## config.mk

```make
export PLATFORM = ihp-sg13g2
export DESIGN_NAME = uart_rx_flat
export DESIGN_NICKNAME = d
export VERILOG_FILES = /design/src/rtl/uart_rx_if.sv /design/src/rtl/uart_rx.sv /design/src/flat_wrapper.sv
export SDC_FILE = /design/constraint.sdc
export NUM_CORES = 1
export LEC_CHECK = 0
export BUFFER_PORTS_ARGS = -buffer_cell sg13g2_buf_2
export CAP_MARGIN = 0
export CORE_MARGIN = 18
export CORE_UTILIZATION = 40
export CTS_CLUSTER_DIAMETER = 100
export DETAILED_ROUTE_END_ITERATION = 8
export HOLD_SLACK_MARGIN = 0.1
export MAX_ROUTING_LAYER = Metal4
export SYNTH_ARGS = -nofsm -noshare
export SYNTH_HDL_FRONTEND = slang
export SYNTH_SLANG_ARGS = --single-unit
```

## constraint.sdc

```tcl
create_clock -name clk -period 1.1 [get_ports clk]
set_input_delay 0.11 -clock clk [delete_from_list [all_inputs] [get_ports clk]]
set_output_delay 0.11 -clock clk [all_outputs]
set_load 0.01 [all_outputs]
```

## src/rtl/uart_rx_if.sv

```systemverilog
`default_nettype none
// +----------------------------------------------------------------------------+
// | uart_rx_if : received-byte handshake and status bundle for uart_rx         |
// | Revision   : 1.0                                                           |
// +----------------------------------------------------------------------------+
interface uart_rx_if #(
    parameter int WIDTH = 8
);
    logic [WIDTH-1:0] rx_data;
    logic             rx_valid;
    logic             rx_ready;
    logic             frame_err;
    logic             overrun;
    logic             busy;

    modport master (
        output rx_data,
        output rx_valid,
        output frame_err,
        output overrun,
        output busy,
        input  rx_ready
    );

    modport slave (
        input  rx_data,
        input  rx_valid,
        input  frame_err,
        input  overrun,
        input  busy,
        output rx_ready
    );
endinterface
`default_nettype wire

```

## src/rtl/uart_rx.sv

```systemverilog
`default_nettype none
// +----------------------------------------------------------------------------+
// | uart_rx  : oversampling UART receiver with framing check, one-byte holding |
// |            register and valid/ready output handshake                       |
// | Revision : 1.0                                                             |
// +----------------------------------------------------------------------------+
module uart_rx #(
    parameter int WIDTH        = 8,
    parameter int CLKS_PER_BIT = 2
) (
    input  wire logic clk,
    input  wire logic rst,
    input  wire logic uart_rx_line,
    uart_rx_if.master rx
);

    localparam int c_cnt_w  = (CLKS_PER_BIT > 1) ? $clog2(CLKS_PER_BIT) : 1;
    localparam int c_bcnt_w = $clog2(WIDTH) + 1;

    localparam logic [c_cnt_w-1:0]  c_cnt_one  = c_cnt_w'(1);
    localparam logic [c_cnt_w-1:0]  c_bit_last = c_cnt_w'(CLKS_PER_BIT - 1);
    localparam logic [c_cnt_w-1:0]  c_half_last = c_cnt_w'(CLKS_PER_BIT / 2 - 1);
    localparam logic [c_bcnt_w-1:0] c_bcnt_one = c_bcnt_w'(1);
    localparam logic [c_bcnt_w-1:0] c_last_bit = c_bcnt_w'(WIDTH - 1);

    typedef enum logic [2:0] {
        S_IDLE      = 3'd0,
        S_START     = 3'd1,
        S_DATA      = 3'd2,
        S_STOP      = 3'd3,
        S_WAIT_IDLE = 3'd4
    } state_t;

    state_t               r_state;
    logic                 r_sync1;
    logic                 r_sync2;
    logic [c_cnt_w-1:0]   r_cnt;
    logic [c_bcnt_w-1:0]  r_bitcnt;
    logic [WIDTH-1:0]     r_shift;
    logic [WIDTH-1:0]     r_data;
    logic                 r_valid;
    logic                 r_frame_err;
    logic                 r_overrun;
    logic                 r_busy;

    logic                 w_accept;
    logic                 w_handshake;

    // Synchronizer idles high so reset never looks like a start bit.
    always_ff @(posedge clk or posedge rst) begin
        if (rst) begin
            r_sync1 <= 1'b1;
            r_sync2 <= 1'b1;
        end else begin
            r_sync1 <= uart_rx_line;
            r_sync2 <= r_sync1;
        end
    end

    always_ff @(posedge clk or posedge rst) begin
        if (rst) begin
            r_state     <= S_IDLE;
            r_cnt       <= '0;
            r_bitcnt    <= '0;
            r_shift     <= '0;
            r_frame_err <= 1'b0;
            r_busy      <= 1'b0;
        end else begin
            r_frame_err <= 1'b0;
            case (r_state)
                S_IDLE: begin
                    if (!r_sync2) begin
                        r_state <= S_START;
                        r_cnt   <= '0;
                        r_busy  <= 1'b1;
                    end
                end
                S_START: begin
                    if (r_cnt == c_half_last) begin
                        if (r_sync2) begin
                            r_state <= S_IDLE;
                            r_busy  <= 1'b0;
                        end else begin
                            r_state  <= S_DATA;
                            r_cnt    <= '0;
                            r_bitcnt <= '0;
                        end
                    end else begin
                        r_cnt <= r_cnt + c_cnt_one;
                    end
                end
                S_DATA: begin
                    if (r_cnt == c_bit_last) begin
                        // Right shift lands the first (LSB) bit at position 0 after WIDTH samples.
                        r_shift  <= {r_sync2, r_shift[WIDTH-1:1]};
                        r_cnt    <= '0;
                        r_bitcnt <= r_bitcnt + c_bcnt_one;
                        if (r_bitcnt == c_last_bit) begin
                            r_state <= S_STOP;
                        end
                    end else begin
                        r_cnt <= r_cnt + c_cnt_one;
                    end
                end
                S_STOP: begin
                    if (r_cnt == c_bit_last) begin
                        r_cnt <= '0;
                        if (r_sync2) begin
                            r_state <= S_IDLE;
                            r_busy  <= 1'b0;
                        end else begin
                            r_state     <= S_WAIT_IDLE;
                            r_frame_err <= 1'b1;
                        end
                    end else begin
                        r_cnt <= r_cnt + c_cnt_one;
                    end
                end
                S_WAIT_IDLE: begin
                    if (r_sync2) begin
                        r_state <= S_IDLE;
                        r_busy  <= 1'b0;
                    end
                end
                default: begin
                    r_state <= S_IDLE;
                    r_busy  <= 1'b0;
                end
            endcase
        end
    end

    assign w_accept    = (r_state == S_STOP) && (r_cnt == c_bit_last) && r_sync2;
    assign w_handshake = r_valid && rx.rx_ready;

    // Holding register: a simultaneous consume makes room for the new byte.
    always_ff @(posedge clk or posedge rst) begin
        if (rst) begin
            r_data    <= '0;
            r_valid   <= 1'b0;
            r_overrun <= 1'b0;
        end else begin
            if (w_accept && (!r_valid || rx.rx_ready)) begin
                r_data  <= r_shift;
                r_valid <= 1'b1;
            end else if (w_handshake) begin
                r_valid <= 1'b0;
            end

            if (w_accept && r_valid && !rx.rx_ready) begin
                r_overrun <= 1'b1;
            end else if (w_handshake && !w_accept) begin
                r_overrun <= 1'b0;
            end
        end
    end

    assign rx.rx_data   = r_data;
    assign rx.rx_valid  = r_valid;
    assign rx.frame_err = r_frame_err;
    assign rx.overrun   = r_overrun;
    assign rx.busy      = r_busy;

endmodule
`default_nettype wire
```

## src/flat_wrapper.sv

```systemverilog
// flat-port wrapper written by rule: the top's interface ports become plain ports
module uart_rx_flat 
#(
    parameter int WIDTH        = 8,
    parameter int CLKS_PER_BIT = 2
)
  (clk, rst, uart_rx_line, rx_rx_data, rx_rx_valid, rx_frame_err, rx_overrun, rx_busy, rx_rx_ready);
  uart_rx_if #(.WIDTH(WIDTH)) rx_i ();
  input  wire logic clk;
  input  wire logic rst;
  input  wire logic uart_rx_line;
  output wire logic [$bits(rx_i.rx_data)-1:0] rx_rx_data;
  output wire logic [$bits(rx_i.rx_valid)-1:0] rx_rx_valid;
  output wire logic [$bits(rx_i.frame_err)-1:0] rx_frame_err;
  output wire logic [$bits(rx_i.overrun)-1:0] rx_overrun;
  output wire logic [$bits(rx_i.busy)-1:0] rx_busy;
  input wire logic [$bits(rx_i.rx_ready)-1:0] rx_rx_ready;
  assign rx_rx_data = rx_i.rx_data;
  assign rx_rx_valid = rx_i.rx_valid;
  assign rx_frame_err = rx_i.frame_err;
  assign rx_overrun = rx_i.overrun;
  assign rx_busy = rx_i.busy;
  assign rx_i.rx_ready = rx_rx_ready;
  uart_rx #(.WIDTH(WIDTH), .CLKS_PER_BIT(CLKS_PER_BIT)) u_core (.clk(clk), .rst(rst), .uart_rx_line(uart_rx_line), .rx(rx_i));
endmodule
```

; ---- Word level (Yosys, flattened, before mapping)
; Cells that the tools add are included.
[totals]
reg_bits = 30
input_bits = 4
output_inout_bits = 12
wordCells = 77
[op_classes]
n_addsub = 2
n_eq_ne = 12
n_mux = 29
n_bitwise = 1
n_reduce_logical = 22
[op_table]
columns = operator, n
row1 = two-way mux 3 bit, 7
row2 = case mux 3 bit (5 select lines), 1
row3 = two-way mux 1 bit, 14
row4 = two-way mux 4 bit, 3
row5 = != test 2 x 1 -> 1 bit (second input constant), 4
row6 = case mux 4 bit (2 select lines), 1
row7 = AND reduction 4 bit, 2
row8 = logical AND 1 bit, 7
row9 = equality test 3 x 2 -> 1 bit (second input constant), 2
row10 = != test 2 bit (second input constant), 3
row11 = AND reduction 6 bit, 1
row12 = nonzero test 2 bit, 3
row13 = case mux 1 bit (5 select lines), 1
row14 = adder 4 x 1 -> 4 bit (second input constant), 1
row15 = equality test 4 x 3 -> 1 bit (second input constant), 1
row16 = AND reduction 2 bit, 2
row17 = equality test 3 x 1 -> 1 bit (second input constant), 1
row18 = equality test 3 bit (second input constant), 1
row19 = logical NOT 1 bit, 3
row20 = logical NOT 3 bit, 1
row21 = case mux 1 bit (3 select lines), 1
row22 = nonzero test 3 bit, 1
row23 = two-way mux 2 bit, 1
row24 = OR reduction 2 bit, 1
row25 = 3 further kinds, 3

; ---- Longest topological paths before layout
; Gate-level depths: netlist of the first run.
[depth]
depth_word = 7
depth_mapped = 6
depth_no_buf = 4

; ---- Worst setup path after synthesis of the first run
; Ideal clock, no wire load.
[synth_path]
path_type = register to register
startpoint = register u_core.r_state[2]
endpoint = register u_core.r_data[0], in the netlist u_core.rx.rx_data[0]
setup_time_ns = 0.122
arrival_ns = 0.883
required_time_ns = 0.978
path_slack_ns = 0.095
path_stages_with_launch = 7
path_buffers = 2
period_less_slack_ns = 1.005
cell_sequence = dfrbpq_1 > buf_16 > nand2b_2 > nor3_2 > nor2b_2 > buf_8 > mux2_1
[synth_via]
elab_chain_cells = 4
[synth_rtl]
columns = item, line_no
row1 = start: declaration, uart_rx.sv:34  ; state_t r_state;
row2 = start signal: assignment, uart_rx.sv:62  ; r_state <= S_IDLE;
row3 = start signal: assignment, uart_rx.sv:73  ; r_state <= S_START;
row4 = start signal: assignment, uart_rx.sv:81  ; r_state <= S_IDLE;
row5 = equality test 3 x 2 -> 1 bit, uart_rx.sv:133  ; assign w_accept = (r_state == S_STOP) && (r_cnt == c_bit_last) && r_sync2;
row6 = logical AND 1 bit (2 in a row), uart_rx.sv:133
row7 = logical AND 1 bit, uart_rx.sv:143  ; if (w_accept && (!r_valid || rx.rx_ready)) begin
row8 = end signal: assignment, uart_rx.sv:144  ; r_data <= r_shift;
row9 = end: declaration, uart_rx.sv:40  ; logic [WIDTH-1:0] r_data;
; Every way passes these cells.
; A chain may end at the register's enable or synchronous reset.

; ---- Final worst setup path of the first run
; Ends and elaborated chain as after synthesis.

==> results of run 1 <==
==> state kept, by name, summed over array words and instances (netlist names) <==
register	flops
u_core.r_shift	8
u_core.rx.rx_data	8
u_core.r_bitcnt	4
u_core.r_state	3
u_core.r_cnt	1
u_core.r_sync1	1
u_core.r_sync2	1
u_core.rx.busy	1
u_core.rx.frame_err	1
u_core.rx.overrun	1
u_core.rx.rx_valid	1
==> path summary, 6_finish.rpt <==
kind / to
min: u_core.rx.overrun
min in group asynchronous: u_core.r_shift[7]
max in group asynchronous: u_core.r_sync1
max reg2reg: u_core.rx.rx_data[0]
max: u_core.rx.rx_data[0]
min reg2reg: u_core.r_sync2
==> where the power goes <==
group | switching (mW) | internal [mW]
registers | 0.180 | 2.06
logic | 0.417 | 0.481
clock network | 0.243 | 0.303
total | 0.840 | 2.85
==> metal layers <==
metal,GRT usage (%),part of all wire (%)
Metal5,-,0
Metal2,9.864,53
Metal4,0,0.67
Metal3,6.623,46
==> Yosys cell counts (all sizes together) <==
| master | instances | area share (%) |
|---|---|---|
| a21oi | 6 | 2.3 |
| a221oi | 2 | 1.2 |
| a22oi | 2 | 0.90 |
| and2 | 3 | 1.1 |
| and3 | 1 | 0.53 |
| buf | 4 | 4.1 |
| dfrbpq | 30 | 61 |
| inv | 9 | 2.0 |
| mux2 | 15 | 11 |
| nand2 | 4 | 1.2 |
| nand2b | 5 | 2.1 |
| nand3 | 2 | 0.75 |
| nand3b | 1 | 0.53 |
| nor2 | 8 | 2.4 |
| nor2b | 4 | 1.7 |
| nor3 | 4 | 1.8 |
| o21ai | 9 | 3.4 |
| or2 | 1 | 0.45 |
| or3 | 1 | 0.53 |
| xor2 | 1 | 0.60 |
==> what timing repair did <==
action | CTS | global route
hold endpoints to repair | 1 | 0
hold buffers | 1 | 0
endpoints found under the setup margin | 0 | 8
setup buffers | 0 | 1
==> cell type report <==
| cell class | instances | area [µm²] |
|---|---|---|
| clock inverter | 2 | 10.89 |
| timing repair buffer | 28 | 272.2 |
| multi-input combinational | 69 | 789.3 |
| inverter | 9 | 48.99 |
| fill | 344 | 3121 |
| sequential | 30 | 1470 |
| clock buffer | 9 | 130.6 |
==> metrics by stage <==
step	setup WS (ps)	instance area [µm²]	util [%]	hold WS [ps]	power [mW]
global route	63.33	2722	46.58	103.7	3.904
finish	135.6	2722	46.58	114.7	3.686
global placement	94.66	2540	43.48	183.7	3.121
floorplan	95.03	2406	-	160.8	2.877
detailed placement	52.31	2540	43.48	184.2	3.164
CTS	44.37	2698	46.18	104.4	3.720
==> layout by cell type, fill, tap and decap left out, drive strengths merged, types with 5 or more instances in the layout <==
cell	count
buf	36
dfrbpq	30
mux2	15
inv	11
o21ai	9
nor2	8
a21oi	6
nand2b	5
==> cell families after synthesis <==
family | after synthesis | share of synthesized area [%]
flip-flops | 30 | 61.09
AND/OR/NAND/NOR | 34 | 13.12
XOR/XNOR | 1 | 0.6033
AO/OA/AOI/OAI | 19 | 7.765
buffers and inverters | 13 | 6.109
multiplexers | 15 | 11.31
==> worst max-delay path, stage by stage, from the launching register on <==
cell,delay (ps)
dfrbpq_1,180
nand2b_2,140
nor3_2,120
nor2b_2,150
buf_8,100
mux2_1,150
==> flow_summary.yaml, run 1 <==
sta:
  finalSetupTns_ps: 0
  fmax_mhz: 1037
  drv_slew: 0
  rsz0062_at_grt: "false"
  tightest_slew_ps: 225.2
  fin_skew_ps: 4.025
  slew_headroom_pct: 91.02
  drv_fanout: 0
  period_minus_slack_ps: 964.4
  setup_viol: 0
  finalHoldViolations: 0
  post-route-period-util_pct: 87.67
worst_hold_path:
  worstHoldStart: "rx_rx_ready"
  hp-class: "in2reg"
  whs_path_depth: 3
clock_tree:
  cts_resized: 0
  h-tree-depth: 3
  cts_max_path_buffers: 2
  cts_sinks: 30
  clk_latency_ps: 210
  cts_buffers: 9
  clkTransAtPathRegs_ps: 40
  cts_root_buf: "buf_4"
  cts_tree: "done"
setup_path:
  cp-end-kind: "flop"
  reg2reg_depth: 5
  crit_path_start_kind: "flop"
  rrSetupSlack_ps: 140
  cp.required_ps: 1200
  crit_type: "reg2reg"
  timing.rr.start: "u_core.r_state[2]"
  cp_max_fo: 8
  startpoint: "u_core.r_state[2]"
  arrival_ps: 1060
global_routing:
  grt_use_total_pct: 5.604
  grt_first_pass_wirelength_um: 5407
  grt_max_degree: 9
  grt_pass1_vias: 925
  grt_remaining_overflow: 0
  grt_antenna_before_repair: 0
routing:
  route.detailed.vias_per_inst: 5.871
  wl_um: 3304
  drc: 0
  vias: 863
  wl_metal4_um: 22
  drt-pass1-iter-count: 4
  antenna_left: 0
  metal2_length_um: 1763
  wl_metal3_um: 1518
  drt_iter0_drc: 39
  routedWlPerCell_um: 22.48
yosys:
  synth-seq-area-share_pct: 61.09
  synthCells: 112
  ys_seq_elements: 30
  netlist_area_mm2: 0.002406
  synth_fp_nets: 116
  yosysUniqueCellTypes: 25
  avgSynthCellArea_um2: 21.48
  ys.warnings.count: 1
die:
  rows: 20
  core_mm2: 0.005842
  die_w_um: 113.6
  dieArea_mm2: 0.01289
  boundaryPins: 16
  start_util_pct: 41.18
  taps: 0
  die_h_um: 113.6
pwr:
  pwr_density_cell_mw_per_mm2: 1355
  p_leak_nw: 208.0
  peakVddDrop_v: 0.004510
place:
  port_buffers: 15
  gp_congestion: 0.5577
  place_hpwl_um: 2507
  placed_cells: 134
cells_and_area:
  fin_nets: 151
  syn_to_final_growth_pct: 13.12
  fin_cells: 147
  drive_gt1_share_pct: 20.41
  antenna-diode-count: 0
status:
  status: "finished clean"
run:
  maxCapViolations: 0
(Power assumes the default switching activity.)
==> run 2: changes to the inputs <==
--- a/config.mk
+++ b/config.mk
@@ -5,7 +5,8 @@
 export SDC_FILE = /design/constraint.sdc
 export NUM_CORES = 1
 export LEC_CHECK = 0
-export BUFFER_PORTS_ARGS = -buffer_cell sg13g2_buf_2
+export ABC_CLOCK_PERIOD_IN_PS = 1100
+export BUFFER_PORTS_ARGS = -buffer_cell sg13g2_buf_4
 export CAP_MARGIN = 0
 export CORE_MARGIN = 18
 export CORE_UTILIZATION = 40
==> run 2 against run 1 <==
Critical path depth did not move. Sequential cell count stayed put. Core utilization up 1.6 points. Clock skew is 1.2 ps higher. Sequential power about the same. Cell count up 1.4%. Global-route usage up 0.26 points. Final area rose by 3.3%. Total power increased by 1.9%. Setup slack got worse by 25 ps. Critical path type unchanged.
==> flow_summary.yaml, run 2 (synthesized netlist as in run 1, its figures left out) <==
die:
  rows: 20
  dieArea_mm2: 0.01289
  boundaryPins: 16
  start_util_pct: 41.18
  taps: 0
  die_w_um: 113.6
  core_mm2: 0.005842
  die_h_um: 113.6
setup_path:
  crit_path_start_kind: "flop"
  endpoint: "u_core.rx.rx_data[6]"
  critPathMaxStageDelay_ps: 250
  rrSetupSlack_ps: 110
  cp.required_ps: 1190
  reg2reg_depth: 5
  arrival_ps: 1080
  cp_cell_sequence: "nand2_1 > nor3_2 > nor2b_2 > buf_8 > mux2_1"
  crit_path_top_delay_cell: "dfrbpq_1"
  startpoint: "u_core.r_state[0]"
  cp_max_fo: 8
  crit_type: "reg2reg"
  timing.rr.start: "u_core.r_state[0]"
  cp-end-kind: "flop"
  r2r-end: "u_core.rx.rx_data[6]"
clock_tree:
  cts_max_path_buffers: 2
  cts_tree: "done"
  cts_sinks: 30
  cts_root_buf: "buf_4"
  clkTransAtPathRegs_ps: 40
  h-tree-depth: 3
  clk_latency_ps: 210
  cts_buffers: 9
place:
  gp_congestion: 0.5576
  port_buffers: 15
  placed_cell_area_mm2: 0.002631
  place_hpwl_um: 2500
  pre_cts_ws_ps: 31.26
sta:
  fmax_mhz: 1011
  fin_skew_ps: 5.240
  finalHoldViolations: 0
  period_minus_slack_ps: 989.0
  rsz0062_at_grt: "false"
  setup_viol: 0
  drv_slew: 0
  post-route-period-util_pct: 89.91
  slew_headroom_pct: 91.40
  tightest_slew_ps: 215.7
  drv_fanout: 0
  fin_ws_ps: 111.0
  finalSetupTns_ps: 0
global_routing:
  grt_max_degree: 9
  grt_use_total_pct: 5.865
  grt_antenna_before_repair: 0
  grt_first_pass_wirelength_um: 5565
  grt_remaining_overflow: 0
  grt_pass1_vias: 913
cells_and_area:
  area.sequential_mm2: 0.001470
  drive_gt1_share_pct: 21.48
  syn_to_final_growth_pct: 16.89
  multi_input_area_um2: 789.3
  final_cell_mix: "30 x dfrbpq_1, 25 x buf_4, 15 x mux2_1"
  design_area_mm2: 0.002812
  antenna-diode-count: 0
  final_common_cell: "dfrbpq_1"
  num-fill-cells: 332
  fin_nets: 153
routing:
  wl_um: 3374
  metal2_length_um: 1804
  wl_metal3_um: 1452
  route.detailed.vias_per_inst: 5.839
  antenna_left: 0
  drc: 0
  routedWlPerCell_um: 22.64
  vias: 870
  drt_iter0_drc: 28
  drt-pass1-iter-count: 4
  wl_metal4_um: 118
pwr:
  peakVddDrop_v: 0.01111
  p_leak_nw: 207.7
  pwr_density_cell_mw_per_mm2: 1336
  total_power_mw: 3.756
worst_hold_path:
  whs_path_depth: 3
  hp-class: "in2reg"
status:
  status: "finished clean"
run:
  maxCapViolations: 0
==> run 2: changes by cell type in the layout (fill, tap and decap cells not counted), sizes merged <==
cell,change
buf,+2
==> run 2: area by class of cell <==
| class | instances | share of cell area (%) |
|---|---|---|
| multi-input cells | 69 | 28.06 |
| repair buffers | 30 | 12.90 |
| flip-flops and latches | 30 | 52.26 |
| inverters | 9 | 1.742 |
| clock buffers | 9 | 4.645 |
| clock inverters | 2 | 0.3871 |
==> run 2: how the worst min path moves through the flow <==
| stage | startpoint | to |
|---|---|---|
| after floorplan | uart_rx_line | u_core.r_sync1 |
| after global placement | u_core.r_sync1 | u_core.r_sync2 |
| after detailed placement | u_core.r_sync1 | u_core.r_sync2 |
| after CTS | rx_rx_ready | u_core.rx.overrun |
| after global routing | rx_rx_ready | u_core.rx.overrun |
| final | rx_rx_ready | u_core.rx.overrun |
==> run 2: routing by layer <==
layer	share of wire [%]	track usage, %	vias up
Metal1	-	-	477
Metal2	53	11.03	376
Metal3	43	6.395	17
Metal4	3.5	0	0
Metal5	0	-	-
==> run 2: metrics by stage <==
stage	cells	hold WS, ps	utilization [%]
2_1_floorplan	112	160.8	-
3_3_place_gp	135	185.4	44.91
3_5_place_dp	136	185.5	45.03
4_1_cts	148	113.6	47.73
5_1_grt	149	104.9	48.14
6_report	149	123.4	48.14
==> run 2: worst max-delay path, delay by kind of cell, from the launching register on <==
family | cells | cell delay, ps
simple gates | 3 | 380
flops | 1 | 250
mux | 1 | 160
buf+inv | 1 | 90
==> run 2: report_power, final <==
group,internal [mW],switching (mW)
Sequential,2.06,0.203
Combinational,0.538,0.402
Clock,0.304,0.247
Total,2.90,0.852
==> run 2: what timing repair did <==
item | in CTS | in global routing
hold endpoints to repair | 1 | 0
setup buffers | 0 | 1
resized for setup | 0 | 0
hold buffers | 1 | 0
setup endpoints to repair | 0 | 8
==> run 3: changes to the inputs <==
--- a/config.mk
+++ b/config.mk
@@ -9,11 +9,12 @@
 export BUFFER_PORTS_ARGS = -buffer_cell sg13g2_buf_4
 export CAP_MARGIN = 0
 export CORE_MARGIN = 18
-export CORE_UTILIZATION = 40
+export CORE_UTILIZATION = 56
 export CTS_CLUSTER_DIAMETER = 100
 export DETAILED_ROUTE_END_ITERATION = 8
 export HOLD_SLACK_MARGIN = 0.1
 export MAX_ROUTING_LAYER = Metal4
+export PLACE_DENSITY = 0.8
 export SYNTH_ARGS = -nofsm -noshare
 export SYNTH_HDL_FRONTEND = slang
 export SYNTH_SLANG_ARGS = --single-unit
==> run 3 against run 2 <==
Sequential share of layout area is 0.75 points higher. Count of clock-buffer cells in the layout stayed put. Sequential power hardly changed. Critical path type unchanged. Die area is 20% lower. Register-to-register slack worse by 30 ps. Non-clock buffer count is 2 lower. Clock skew is 0.99 ps higher. Total power is 3.5% lower. Maximum frequency is 2.7% lower. Sequential cell count stayed put. Wire length is 4.8% higher. Setup slack worse by 28 ps.
==> flow_summary.yaml, run 3 (synthesized netlist as in run 1, its figures left out) <==
sta:
  fmax_mhz: 983.4
  drv_slew: 0
  finalHoldViolations: 0
  setup_viol: 0
  drv_fanout: 0
  post-route-period-util_pct: 92.44
  tightest_slew_ps: 231.2
  hold_ws_ps: 121.7
  fin_skew_ps: 6.231
  slew_headroom_pct: 90.78
  period_minus_slack_ps: 1017
  finalSetupTns_ps: 0
global_routing:
  grt_remaining_overflow: 0
  grt_pass1_vias: 937
  grt_use_total_pct: 7.245
  grt_max_degree: 9
  grt_use_metal2_pct: 14.28
  use_metal3_pct: 7.398
  use_metal4_pct: 0
  top_usage_layer: "Metal2"
  grt_antenna_before_repair: 0
  grt_first_pass_wirelength_um: 5767
setup_path:
  crit_path_top_delay_cell: "dfrbpq_1"
  crit_type: "reg2reg"
  rrSetupSlack_ps: 80
  cp-end-kind: "flop"
  cp_cell_sequence: "nand2_1 > nor3_2 > nor2b_2 > buf_8 > mux2_1"
  reg2reg_depth: 5
  crit_path_start_kind: "flop"
  arrival_ps: 1120
  critPathMaxStageDelay_ps: 250
  r2r-end: "u_core.rx.rx_data[7]"
  cp.required_ps: 1200
  cp_max_fo: 8
  timing.rr.start: "u_core.r_state[0]"
pwr:
  swShare_pct: 23.91
  switchingPower_mw: 0.8663
  p_comb_share_pct: 26.8
  total_power_mw: 3.624
  peakVddDrop_v: 0.009839
  pwr_density_cell_mw_per_mm2: 1307
  internal_power_mw: 2.757
  power_frac_seq_pct: 62.4
  p_leak_nw: 103.7
  pwr-share-clk_pct: 10.9
die:
  dieArea_mm2: 0.01031
  start_util_pct: 57.35
  die_h_um: 101.5
  rows: 17
  die_w_um: 101.5
  taps: 0
  boundaryPins: 16
  core_mm2: 0.004195
routing:
  drt-pass1-iter-count: 4
  antenna_left: 0
  drc: 0
  route.detailed.vias_per_inst: 6.048
  wl_um: 3537
  drt_iter0_drc: 66
  routedWlPerCell_um: 24.06
  vias: 889
clock_tree:
  cts_root_buf: "buf_2"
  clk_latency_ps: 220
  cts_resized: 0
  cts_tree: "done"
  cts_sinks: 30
  clkTransAtPathRegs_ps: 50
  h-tree-depth: 3
  cts_buffers: 9
  cts_max_path_buffers: 2
cells_and_area:
  antenna-diode-count: 0
  fin_nets: 151
  syn_to_final_growth_pct: 15.23
  num-fill-cells: 215
  final_cell_mix: "30 x dfrbpq_1, 15 x mux2_1, 15 x buf_4"
  drive_gt1_share_pct: 21.77
  final_util_pct: 66.09
  final_common_cell: "dfrbpq_1"
place:
  place_hpwl_um: 2639
  gp_congestion: 0.6078
  port_buffers: 15
worst_hold_path:
  hp-class: "in2reg"
  whs_path_depth: 3
  worstHoldStart: "rx_rx_ready"
  hold_end: "u_core.rx.overrun"
run:
  maxCapViolations: 0
status:
  status: "finished clean"
-- run 3: cell count changes in the layout (fill, tap and decap cells not counted) --
cell and change:
buf_4 -10, buf_1 -2, buf_8 +2, buf_2 +8
-- run 3: how the worst max path moves through the flow --
stage / startpoint / endpoint / cells after the start
2_1_floorplan: u_core.r_state[2] / u_core.rx.rx_data[0] / 6
3_3_place_gp: u_core.r_state[0] / u_core.rx.rx_data[5] / 4
3_5_place_dp: u_core.r_state[0] / u_core.rx.rx_data[0] / 4
4_1_cts: u_core.r_state[0] / u_core.rx.rx_data[7] / 4
5_1_grt: u_core.r_state[0] / u_core.r_shift[3] / 4
6_report: u_core.r_state[0] / u_core.rx.rx_data[7] / 5
-- run 3: critical path, delay by kind of cell (launching register included) --
kind | cells | cell delay, ps
AND/OR/NAND/NOR | 3 | 400
flip-flops | 1 | 250
buffers and inverters | 1 | 110
multiplexers | 1 | 150
-- run 3: power by group through the flow --
stage	clock (mW)	combinational, mW	sequential (mW)
finish	0.393	0.969	2.26
global route	0.449	1.07	2.30
CTS	0.405	0.963	2.26
detailed placement	0	0.954	2.28
global placement	0	0.909	2.26
floorplan	0	0.618	2.26
-- run 3: per-layer routing --
layer	part of all wire (%)	vias to the layer above	wire (µm)
Metal2	56	405	1980
Metal3	42	13	1484
Metal1	-	471	-
Metal5	0	-	0
Metal4	2.0	0	71
-- run 3: cell type report --
cell class                      instances  area [µm²]  share of cell area, %
Sequential cell                        30        1470                  53.01
Multi-Input combinational cell         69       789.3                  28.47
Timing Repair Buffer                   28       372.0                  13.42
Clock buffer                            9       81.65                  2.945
Inverter                                9       48.99                  1.767
Clock inverter                          2       10.89                 0.3927
-- run 3: what timing repair did --
item / 4_1_cts / 5_1_grt
endpoints found under the setup margin: 0 / 8
hold buffers: 1 / 0
hold endpoints to repair: 1 / 0
setup buffers: 0 / 1
-- run 3: per-stage QoR --
step	instances	instance area [µm²]	setup slack, ps
after floorplan	112	2406	95.03
after global routing	147	2772	-5.139
final	147	2772	83.11
after CTS	146	2749	14.67
after global placement	134	2640	77.55
after detailed placement	134	2640	32.72
